## config.mk

```make
export PLATFORM = ihp-sg13g2
export DESIGN_NAME = qreg_param
export DESIGN_NICKNAME = d
export VERILOG_FILES = /design/src/rtl/qreg_param.sv
export SDC_FILE = /design/constraint.sdc
export NUM_CORES = 1
export LEC_CHECK = 0
export BUFFER_PORTS_ARGS = -buffer_cell sg13g2_buf_2
export CAP_MARGIN = 25
export CORE_AREA = 17 17 80 83
export DETAILED_ROUTE_END_ITERATION = 16
export DIE_AREA = 0 0 97 100
export SLEW_MARGIN = 40
export SYNTH_ARGS = -nofsm -noshare
export SYNTH_HDL_FRONTEND = slang
export SYNTH_SLANG_ARGS = --single-unit
```

## constraint.sdc

```tcl
create_clock -name clock -period 0.8 [get_ports clock]
set_clock_uncertainty 0.2 [all_clocks]
set_input_delay 0.08 -clock clock [delete_from_list [all_inputs] [get_ports clock]]
set_output_delay 0.08 -clock clock [all_outputs]
set_load 0.05 [all_outputs]
```

## src/rtl/qreg_param.sv

```systemverilog
// rtl/qreg_param.sv - parametrised multiplier Q register with shift counter
//
// Optional feature macro: QREG_ROTATE_EN (code 101 rotates right when defined,
// otherwise code 101 behaves as Hold).
//
// Ports:
//   clock        rising-edge clock
//   reset        asynchronous active-high reset
//   control[2:0] operation select
//                000 Load, 001 Clear, 010 ShiftR, 011 Hold,
//                100 ShiftL, 101 Rotate/Hold, 110 ArithR, 111 Hold
//   load         parallel load data
//   A_in         serial in at the MSB on right shift
//   S_in         serial in at the LSB on left shift
//   Q_out        registered contents
//   Q_lsb        Q_out[0]
//   Q_msb        Q_out[WIDTH-1]
//   shift_count  shifts since last Load/Clear, saturates at WIDTH
//   done         shift_count == WIDTH

module qreg_param #(
    parameter int               WIDTH       = 8,
    parameter int               CNT_W       = $clog2(WIDTH + 1),
    parameter logic [WIDTH-1:0] RESET_VALUE = '0
) (
    input  logic             clock,
    input  logic             reset,
    input  logic [2:0]       control,
    input  logic [WIDTH-1:0] load,
    input  logic             A_in,
    input  logic             S_in,
    output logic [WIDTH-1:0] Q_out,
    output logic             Q_lsb,
    output logic             Q_msb,
    output logic [CNT_W-1:0] shift_count,
    output logic             done
);

    localparam logic [2:0] OP_LOAD   = 3'b000;
    localparam logic [2:0] OP_CLEAR  = 3'b001;
    localparam logic [2:0] OP_SHIFTR = 3'b010;
    localparam logic [2:0] OP_SHIFTL = 3'b100;
`ifdef QREG_ROTATE_EN
    localparam logic [2:0] OP_ROTATE = 3'b101;
`endif
    localparam logic [2:0] OP_ARITHR = 3'b110;

    localparam logic [CNT_W-1:0] CNT_MAX = CNT_W'(WIDTH);

    // Saturating increment: once WIDTH shifts have happened the sequencer
    // sees a stable done, even if it keeps shifting.
    logic [CNT_W-1:0] count_next;
    always_comb begin
        count_next = shift_count;
        if (shift_count < CNT_MAX) begin
            count_next = shift_count + CNT_W'(1);
        end
    end

    always_ff @(posedge clock or posedge reset) begin
        if (reset) begin
            Q_out       <= RESET_VALUE;
            shift_count <= '0;
        end else begin
            case (control)
                OP_LOAD: begin
                    Q_out       <= load;
                    shift_count <= '0;
                end
                OP_CLEAR: begin
                    Q_out       <= RESET_VALUE;
                    shift_count <= '0;
                end
                OP_SHIFTR: begin
                    Q_out       <= {A_in, Q_out[WIDTH-1:1]};
                    shift_count <= count_next;
                end
                OP_SHIFTL: begin
                    Q_out       <= {Q_out[WIDTH-2:0], S_in};
                    shift_count <= count_next;
                end
`ifdef QREG_ROTATE_EN
                OP_ROTATE: begin
                    Q_out       <= {Q_out[0], Q_out[WIDTH-1:1]};
                    shift_count <= count_next;
                end
`endif
                OP_ARITHR: begin
                    Q_out       <= {Q_out[WIDTH-1], Q_out[WIDTH-1:1]};
                    shift_count <= count_next;
                end
                default: begin
                    // Hold and reserved codes leave both registers untouched.
                end
            endcase
        end
    end

    assign Q_lsb = Q_out[0];
    assign Q_msb = Q_out[WIDTH-1];
    assign done  = (shift_count == CNT_MAX);

endmodule
```

# After elaboration in Yosys (flattened, before gate mapping)
# Index checks and enable logic that the tools add are counted.
# Widths: inputs -> output; s select.
[word_totals]
register_bits = 12
in_bits = 15
output_inout_bits = 15
word_cells = 23
[classes]
bitwise_logic = 1
n_lt_le_gt_ge = 1
mux = 3
add_sub_neg = 1
n_reduce_logical = 8
eq_ne = 6
[ops]
columns = ["cell", "n"]
rows = [
  ["$pmux 8 s5", 1],
  ["$pmux 4 s2", 1],
  ["$eq 3x3->1 const B", 2],
  ["$reduce_bool 5->1", 1],
  ["$add 4x1->4 const B", 1],
  ["$eq 4x4->1 const B", 1],
  ["$lt 4x4->1 const B", 1],
  ["$mux 4", 1],
  ["$reduce_and 2->1", 2],
  ["$reduce_bool 4->1", 1],
  ["$eq 3x1->1 const B", 1],
  ["$eq 3x2->1 const B", 1],
  ["$logic_not 3->1", 1],
  ["$reduce_or 3->1", 1],
  ["$ne 2x1->1 const B", 1],
  ["$reduce_bool 2->1", 1],
  ["$reduce_or 2->1", 1],
  ["$not 1->1", 1],
]

# Depth between registers and ports, before layout
# Gate-level depths: netlist (run 1).
[logic_depth]
ltp_word = 4
depth_mapped = 4
mapped_depth_nobuf = 3

# Worst setup path after synthesis (run 1)
# No wires, ideal clock.
[synth_path]
path_type = "reg-to-output"
start = "register shift_count[3]"
end = "output done"
required_time_ps = 520
stages_incl_launch_ff = 3
n_path_buf = 0
slack_ps = -539
t_arrival_ps = 1059
cell_sequence = "dfrbpq_1 -> inv_1 -> nor4_1"
[synth_via]
elab_chain_cells = 1
[synth_rtl]
columns = ["element", "line_no", "rtl"]
rows = [
  ["from (decl)", "35", "output logic [CNT_W-1:0] shift_count,"],
  ["from (signal assigned)", "76", "shift_count <= count_next;"],
  ["from (signal assigned)", "80", "shift_count <= count_next;"],
  ["from (signal assigned)", "90", "shift_count <= count_next;"],
  ["$eq 4x4->1", "101", "assign done = (shift_count == CNT_MAX);"],
  ["to (decl)", "36", "output logic done"],
]
# No other way between the ends.

# Worst setup path in the final report (run 1)
[layout_path]
start = "register shift_count[1]"
end = "output done"
# The elaborated chain is that of the path after synthesis.

==> impl_metrics.yaml, run 1 <==
place:
  detailedPlace.worstSlack_ps: -92.4
  gpl.final_weighted_congestion: 0.515
  numPortBuffers: 29
  dp_hpwl_um: 2220
timing:
  endpoints_failing_setup: 11
  fmaxAchievable_mhz: 992
  hold-worst-slack_ps: -62.0
  finalSetupTns_ps: -737
  layout_worst_path_cycle_share_pct: 126
  slew_violations: 0
  grt_setup_unrepaired: "true"
  final.setup.worst_slack_ps: -208
  fanout_violations: 0
  slew_headroom_pct: 93.0
  period_minus_slack_ps: 1010
  worstMarginPinSlew_ps: 176
  final-hold-violation-count: 7
route:
  vias: 754
  post_drt_via_cell_ratio: 5.50
  wl_per_cell_um: 22.3
  route.detailed.drc: 0
  drt-pass1-iter-count: 4
  first_iter_violations: 49
  detail-route-antenna-nets: 0
  wirelength_um: 3050
min_path:
  hold_depth: 3
  hold_path_class: "in2reg"
clocking:
  clk_path_buf_depth: 2
  clock-root-buffer: "buf_2"
  clock_network_latency_to_the_later_pin_of_the_worst_skew_pair_ps: 170
  tritoncts: "done"
  numClockSinks: 12
  h-tree-depth: 1
  cts.reportedPaths.clkPinSlew_ps: 60
  tritoncts.num_buffers: 3
global_route:
  grt_use_total_pct: 4.60
  grt_first_pass_wirelength_um: 4810
  globalRoute.totalOverflow: 0
  grt_start_max_net_pins: 9
  first_global_vias: 772
  grt_antenna_before_repair: 0
synth:
  synthesis.nets: 96
  prevailing_post_synth_register_cell: "dfrbpq_1"
  yosysSeqAreaShare_pct: 47.2
  syn_inst: 81
  synth_top_area_share_pct: 47.2
  postSynthRegisterBits: 12
  synth_top_area_cell: "dfrbpq_1"
  avgSynthCellArea_um2: 15.4
  synth_cell_type_count: 21
  synthesis.area_mm2: 0.00125
  yosysWarnings: 1
  synthTopCellsByArea: "dfrbpq_1 47%, a21oi_1 8.0%, o21ai_1 7.3%, nand2b_1 6.6%, a22oi_1 6.1%"
die:
  die-height_um: 100
  tap_cells: 0
  initial_core_util_pct: 33.0
  ios: 30
  standard_cell_rows: 16
  die_area_mm2: 0.00970
  die_width_um: 97
  core_region_area_mm2: 0.00377
finish:
  final_util_pct: 56.1
  layout_cell_share_with_drive_strength_beyond_1_pct: 42.3
  areaGrowthSynthToFinish_pct: 69.7
  fillers: 217
  antenna_cells_inserted: 0
  finalNetCount: 154
worst_setup_path:
  regToRegSetupSlack_ps: -150
  setup.worst_path.start: "shift_count[1]"
  r2r.worst_path.cells: 4
  r2r_start: "shift_count[3]"
  cp.required_ps: 520
  worstSetupEndpointType: "output pin"
  timing.critical_path.arrival_ps: 730
  timing.setup.critical_path_class: "reg2out"
  cp_max_fo: 5
  crit_path_start_kind: "flip-flop"
  regToRegEndpoint: "shift_count[2]"
  crit_end: "done"
power:
  vdd_drop_max_v: 0.00634
  power_leakage_nw: 125
  p_per_area_mw_per_mm2: 1010
  power_mw: 2.15
run_status:
  status: "finished, violations left"
  violations: "hold timing, setup timing"
job:
  drv_cap: 0
[cells by family after synthesis]
| group | count (synthesis) | share of synthesized area, % |
|---|---|---|
| AND/OR/NAND/NOR | 28 | 20.5 |
| flip-flops | 12 | 47.2 |
| AO/OA/AOI/OAI | 29 | 22.5 |
| XOR/XNOR | 1 | 1.16 |
| multiplexers | 1 | 1.46 |
| buffers and inverters | 10 | 7.13 |
[state kept, by name (all words and copies together), names as in the netlist]
name	flops
shift_count	4
Q_out	8
[repair_timing]
item	CTS	global route
pin swaps	1	8
hold buffers	2	3
setup buffers	1	8
gates resized for setup	30	9
setup endpoints to repair	19	26
hold endpoints to repair	11	7
[critical path, stage by stage, from the launching register on]
cell and delay (ps):
dfrbpq_2 230, nor4_2 200, buf_8 140
[report_power, final]
group / internal, mW / switching (mW)
registers: 0.960 / 0.0890
logic: 0.498 / 0.401
clock network: 0.0753 / 0.122
total: 1.53 / 0.612
[stage by stage]
step                      instance area (um^2)  instances
final                                     2120        137
after detailed placement                  1630        121
after floorplan                           1300         81
after global placement                    1630        121
after CTS                                 1950        127
after global routing                      2120        137
[area by class of cell]
cell class | count | area (um^2) | share of cell area (%)
clock buffers | 3 | 27.2 | 1.29
inverters | 5 | 29.0 | 1.37
multi-input cells | 59 | 591 | 28.0
flip-flops and latches | 12 | 610 | 28.8
repair buffers | 58 | 858 | 40.6
[cells in the mapped netlist, types with 2 or more instances]
cell type  instances
nor2_1             5
a21oi_1           11
nand2b_1           9
or2_1              8
a22oi_1            7
dfrbpq_1          12
buf_1              2
inv_1              5
o21ai_1           10
[how the worst min path moves through the flow]
| stage | from | to |
|---|---|---|
| 6_report | load[0] | Q_out[0] |
| 5_1_grt | load[0] | Q_out[0] |
| 4_1_cts | load[3] | Q_out[3] |
| 3_5_place_dp | load[1] | Q_out[1] |
| 3_3_place_gp | load[2] | Q_out[2] |
| 2_1_floorplan | control[1] | shift_count[1] |
[layout by cell type (no fill, tap or decap), drive strengths merged]
master	instances
buf	56
nand3b	1
mux2	1
or3	1
nand2	1
nand4	1
dlygate4sd3	5
nand2b	9
nor4	1
o21ai	10
a221oi	1
inv	5
nor2	6
dfrbpq	12
a21oi	11
a22oi	7
or2	8
xnor2	1
[routing by layer]
layer   track usage [%]  routed length [um]  vias to the layer above
Metal3             6.11                1240                        8
Metal2             13.4                1780                      344
Metal1                -                   -                      402
Metal4                0                  36                        0
Metal5                0                   0                        -
Power figures use the tool's default switching activity.
==> run 2: changes to the inputs <==
--- a/config.mk
+++ b/config.mk
@@ -10,6 +10,7 @@
 export CORE_AREA = 17 17 80 83
 export DETAILED_ROUTE_END_ITERATION = 16
 export DIE_AREA = 0 0 97 100
+export PLACE_DENSITY = 0.66
 export SLEW_MARGIN = 40
 export SYNTH_ARGS = -nofsm -noshare
 export SYNTH_HDL_FRONTEND = slang
==> run 2 against run 1 <==
Compared with the run above:
- the flow still finishes with violations (hold timing, setup timing)
- global-route usage grew 0.25 points
- worst setup slack better by 39 ps
- cell count increased by 0.73%
- critical path depth stayed put
- cell area decreased by 1.1%
- total power rose by 0.36%
==> impl_metrics.yaml, run 2 (same netlist as run 1, synthesis figures left out) <==
timing:
  grt_setup_unrepaired: "true"
  layout_worst_path_cycle_share_pct: 121
  fanout_violations: 0
  endpoints_failing_setup: 15
  final-hold-violation-count: 8
  worstMarginPinSlew_ps: 176
  hold-worst-slack_ps: -76.3
  slew_violations: 0
  final.setup.worst_slack_ps: -169
  slew_headroom_pct: 93.0
  fmaxAchievable_mhz: 1030
  period_minus_slack_ps: 969
global_route:
  first_global_vias: 771
  grt_use_metal4_pct: 0.373
  grtUsagemetal3_pct: 5.96
  grt_first_pass_wirelength_um: 4950
  grt_start_max_net_pins: 9
  globalRoute.totalOverflow: 0
  global_route.peak_usage_layer: "Metal2"
  grtUsagemetal2_pct: 14.4
  grt_antenna_before_repair: 0
  grt_use_total_pct: 4.85
worst_setup_path:
  critical-path-max-stage-delay_ps: 210
  timing.setup.critical_path_class: "reg2out"
  worstSetupEndpointType: "output pin"
  crit_path_start_kind: "flip-flop"
  cp_cell_sequence: "nor4_2 > buf_8"
  cp.required_ps: 520
  critical_path.n_buffers_inverters: 1
  critPathSlowestCell: "dfrbpq_2"
  cpLargestDelayFamily: "flip-flops"
  timing.critical_path.arrival_ps: 690
  cp_num_cells: 2
  cp_max_fo: 2
  r2r.worst_path.cells: 4
min_path:
  hold_path_class: "in2reg"
  hold_depth: 3
power:
  switching_share_pct: 29.3
  p_per_area_mw_per_mm2: 1030
  power_spent_charging_and_discharging_nets_mw: 0.631
  power.internal_mw: 1.52
  seq_power_share_pct: 48.4
  vdd_drop_max_v: 0.00706
  power_leakage_nw: 125
  power.combinational.fraction_pct: 42.1
  p_clk_share_pct: 9.6
clocking:
  numClockSinks: 12
  tritoncts.num_buffers: 3
  clock-root-buffer: "buf_2"
  h-tree-depth: 1
  clk_path_buf_depth: 2
  clock_network_latency_to_the_later_pin_of_the_worst_skew_pair_ps: 180
  tritoncts: "done"
  cts.reportedPaths.clkPinSlew_ps: 80
finish:
  final-seq-area_um2: 610
  fillers: 216
  layout_cell_share_with_drive_strength_beyond_1_pct: 45.7
  most_used_cells_in_the_layout_excluding_fill_and_tap_cells: "25 x buf_2, 18 x buf_8, 14 x buf_1"
  registers.top_by_ff_count: "Q_out"
  areaGrowthSynthToFinish_pct: 67.8
  largest_register_ffs: 8
  antenna_cells_inserted: 0
  final_util_pct: 55.4
  final_common_cell: "buf_2"
  reg.largest.list: "Q_out (8), shift_count (4)"
  post_layout_cell_count: 138
  area_of_the_multi_input_gates_um2: 591
  finalNetCount: 155
die:
  die_width_um: 97
  initial_core_util_pct: 33.0
  standard_cell_rows: 16
  tap_cells: 0
  core_region_area_mm2: 0.00377
  ios: 30
  die-height_um: 100
  die_area_mm2: 0.00970
route:
  detail-route-antenna-nets: 0
  route.detailed.drc: 0
  wirelength_um: 3360
  vias: 800
  post_drt_via_cell_ratio: 5.80
  drt-pass1-iter-count: 4
  first_iter_violations: 57
  wl_per_cell_um: 24.3
place:
  numPortBuffers: 29
  gpl.final_weighted_congestion: 0.494
  placedCellCount: 120
  dp_hpwl_um: 2380
run_status:
  violations: "hold timing, setup timing"
  status: "finished, violations left"
job:
  drv_cap: 0
-- run 2: area by class of cell --
type	count	share of cell area (%)
sequential	12	29.1
clock buffer	3	1.30
multi-input combinational	59	28.3
timing repair buffer	59	39.9
inverter	5	1.39
-- run 2: worst reg2reg max path, stage by stage (launching register included) --
cell,delay (ps)
dfrbpq_2,210
buf_2,80
or2_1,120
or3_1,140
a21oi_1,70
-- run 2: what timing repair did --
action,4_1_cts,5_1_grt
endpoints found under the setup margin,18,25
pin swaps,3,6
setup buffers,7,5
resized for setup,29,11
gates cloned,0,0
hold endpoints to repair,10,6
hold buffers,2,1
-- run 2: routing by layer --
metal   vias up  wire (um)
Metal5        -          0
Metal2      371       1960
Metal3       23       1250
Metal4        0        138
Metal1      406          -
-- run 2: worst paths after layout --
check	slack (ps)	endpoint	start
worst max-delay path	-170	done	shift_count[0]
worst min-delay path	-80	Q_out[5]	load[5]
worst max register to register	-130	shift_count[2]	shift_count[3]
worst min register to register	140	shift_count[3]	shift_count[3]
max in group asynchronous	300	Q_out[6]	reset
min in group asynchronous	30	Q_out[1]	reset
-- run 2: stage by stage --
stage               area (um^2)  hold slack [ps]  setup TNS (ps)  worst slack, ps  total power, mW
floorplan                  1300             23.9            -460             -176             1.42
global placement           1630              106            -620            -73.2             1.60
detailed placement         1630              109            -921             -122             1.61
CTS                        1960            -72.7            -684             -181             2.04
global route               2090            -79.1           -1500             -209             2.24
finish                     2090            -76.3            -788             -169             2.15
-- run 2: power by group through the flow --
stage | Sequential, mW | Combinational (mW) | Clock (mW)
5_1_grt | 1.05 | 0.957 | 0.233
3_5_place_dp | 1.06 | 0.550 | 0
2_1_floorplan | 1.22 | 0.195 | 0
4_1_cts | 1.04 | 0.798 | 0.206
3_3_place_gp | 1.05 | 0.547 | 0
6_report | 1.04 | 0.906 | 0.206
==> run 3: changes to the inputs <==
--- a/config.mk
+++ b/config.mk
@@ -11,6 +11,7 @@
 export DETAILED_ROUTE_END_ITERATION = 16
 export DIE_AREA = 0 0 97 100
 export PLACE_DENSITY = 0.66
+export RECOVER_POWER = 25
 export SLEW_MARGIN = 40
 export SYNTH_ARGS = -nofsm -noshare
 export SYNTH_HDL_FRONTEND = slang
==> run 3 against run 2 <==
Compared with the run above:
- the flow still finishes with violations (hold timing, setup timing)
- register-to-register slack barely moved
- critical path type unchanged
- routed wire length grew 0.24%
- non-clock buffer count stayed put
- maximum frequency hardly changed
- combinational power barely moved
- first-iteration DRC count down 21%
- global-route usage unchanged
- cell count stayed put
- hold slack worse by 1.7 ps
- highest routed layer unchanged
==> impl_metrics.yaml, run 3 (same netlist as run 1, synthesis figures left out) <==
run_status:
  status: "finished, violations left"
  violations: "hold timing, setup timing"
route:
  route.metal4.wl_um: 104
  detail-route-antenna-nets: 0
  top_layer_used: "Metal4"
  first_iter_violations: 45
  wl_per_cell_um: 24.4
  post_drt_via_cell_ratio: 5.78
  vias: 798
  route.detailed.drc: 0
  dr_wl_metal3_um: 1250
  detailed_routing_wirelength_on_metal2_um: 2010
  wirelength_um: 3360
  drt-pass1-iter-count: 4
job:
  drv_cap: 0
clocking:
  tritoncts: "done"
  numClockSinks: 12
  cts.reportedPaths.clkPinSlew_ps: 80
  h-tree-depth: 1
  clock_network_latency_to_the_later_pin_of_the_worst_skew_pair_ps: 180
  clock-root-buffer: "buf_2"
  clk_path_buf_depth: 2
  tritoncts.num_buffers: 3
timing:
  final.setup.worst_slack_ps: -169
  period_minus_slack_ps: 969
  hold-worst-slack_ps: -78.0
  fmaxAchievable_mhz: 1030
  fanout_violations: 0
  slew_headroom_pct: 90.6
  worstMarginPinSlew_ps: 237
  layout_worst_path_cycle_share_pct: 121
  slew_violations: 0
  final-hold-violation-count: 8
  grt_setup_unrepaired: "true"
  endpoints_failing_setup: 15
power:
  p_per_area_mw_per_mm2: 1030
  power_mw: 2.15
  vdd_drop_max_v: 0.00693
  power_leakage_nw: 125
worst_setup_path:
  cp_num_cells: 2
  cp_max_fo: 2
  critical_path.n_buffers_inverters: 1
  crit_end: "done"
  crit_path_start_kind: "flip-flop"
  critPathSlowestCell: "dfrbpq_2"
  regToRegSetupSlack_ps: -140
  cp.required_ps: 520
  worstSetupEndpointType: "output pin"
  setup.worst_path.start: "shift_count[0]"
  regToRegEndpoint: "shift_count[2]"
  cpLargestDelayFamily: "flip-flops"
  r2r_start: "shift_count[3]"
  r2r.worst_path.cells: 4
  timing.setup.critical_path_class: "reg2out"
  cp_cell_sequence: "nor4_2 > buf_8"
  timing.critical_path.arrival_ps: 690
  critical-path-max-stage-delay_ps: 210
global_route:
  globalRoute.totalOverflow: 0
  grt_first_pass_wirelength_um: 4950
  grt_antenna_before_repair: 0
  grt_use_total_pct: 4.85
  grt_start_max_net_pins: 9
  first_global_vias: 771
finish:
  layout_cell_share_with_drive_strength_beyond_1_pct: 44.9
  post_layout_cell_count: 138
  finalNetCount: 155
  reg.largest.list: "Q_out (8), shift_count (4)"
  most_used_cells_in_the_layout_excluding_fill_and_tap_cells: "25 x buf_2, 18 x buf_8, 15 x buf_1"
  final_common_cell: "buf_2"
  antenna_cells_inserted: 0
  largest_register_ffs: 8
  final_util_pct: 55.2
  areaGrowthSynthToFinish_pct: 67.2
  registers.top_by_ff_count: "Q_out"
die:
  standard_cell_rows: 16
  core_region_area_mm2: 0.00377
  die_width_um: 97
  tap_cells: 0
  die-height_um: 100
  initial_core_util_pct: 33.0
  die_area_mm2: 0.00970
  ios: 30
place:
  placedCellCount: 120
  gpl.final_weighted_congestion: 0.494
  detailedPlace.worstSlack_ps: -122
  dp_hpwl_um: 2380
  numPortBuffers: 29
min_path:
  hold_path_class: "in2reg"
-- run 3: how the worst min path moves through the flow --
| stage | cells after the start | start | slack, ps | end |
|---|---|---|---|---|
| 2_1_floorplan | 2 | control[1] | 20 | shift_count[1] |
| 3_3_place_gp | 3 | load[0] | 110 | Q_out[0] |
| 3_5_place_dp | 3 | load[2] | 110 | Q_out[2] |
| 4_1_cts | 3 | load[1] | -70 | Q_out[1] |
| 5_1_grt | 3 | load[4] | -80 | Q_out[4] |
| 6_report | 3 | load[5] | -80 | Q_out[5] |
-- run 3: report_power, final --
group / switching (mW) / internal (mW)
registers: 0.0821 / 0.959
clock network: 0.132 / 0.0755
logic: 0.420 / 0.485
total: 0.634 / 1.52
-- run 3: stage by stage --
step | cell area, um^2 | TNS [ps] | hold slack, ps
after floorplan | 1300 | -460 | 23.9
after global placement | 1630 | -620 | 106
after detailed placement | 1630 | -921 | 109
after CTS | 1960 | -684 | -72.7
after global routing | 2080 | -1500 | -79.1
final | 2080 | -794 | -78.0
-- run 3: metal layers --
layer | up-vias | track usage, %
Metal5 | - | 0
Metal4 | 0 | 0.373
Metal3 | 22 | 5.96
Metal2 | 369 | 14.4
Metal1 | 407 | -
-- run 3: cell type report --
type	instances	area, um^2
inverter	5	29.0
timing repair buffer	59	827
sequential	12	610
fill	217	1690
clock buffer	3	27.2
multi-input combinational	59	591
-- run 3: repair_timing --
action                                 CTS  global route
pin swaps                                3             6
setup endpoints to repair               18            25
endpoints found under the hold margin   10             6
setup buffers                            7             5
hold buffers                             2             1
gates resized for setup                 29            11
-- run 3: worst min-delay path, stage by stage --
cell	delay (ps)
buf_2	60
a22oi_1	80
a21oi_1	70
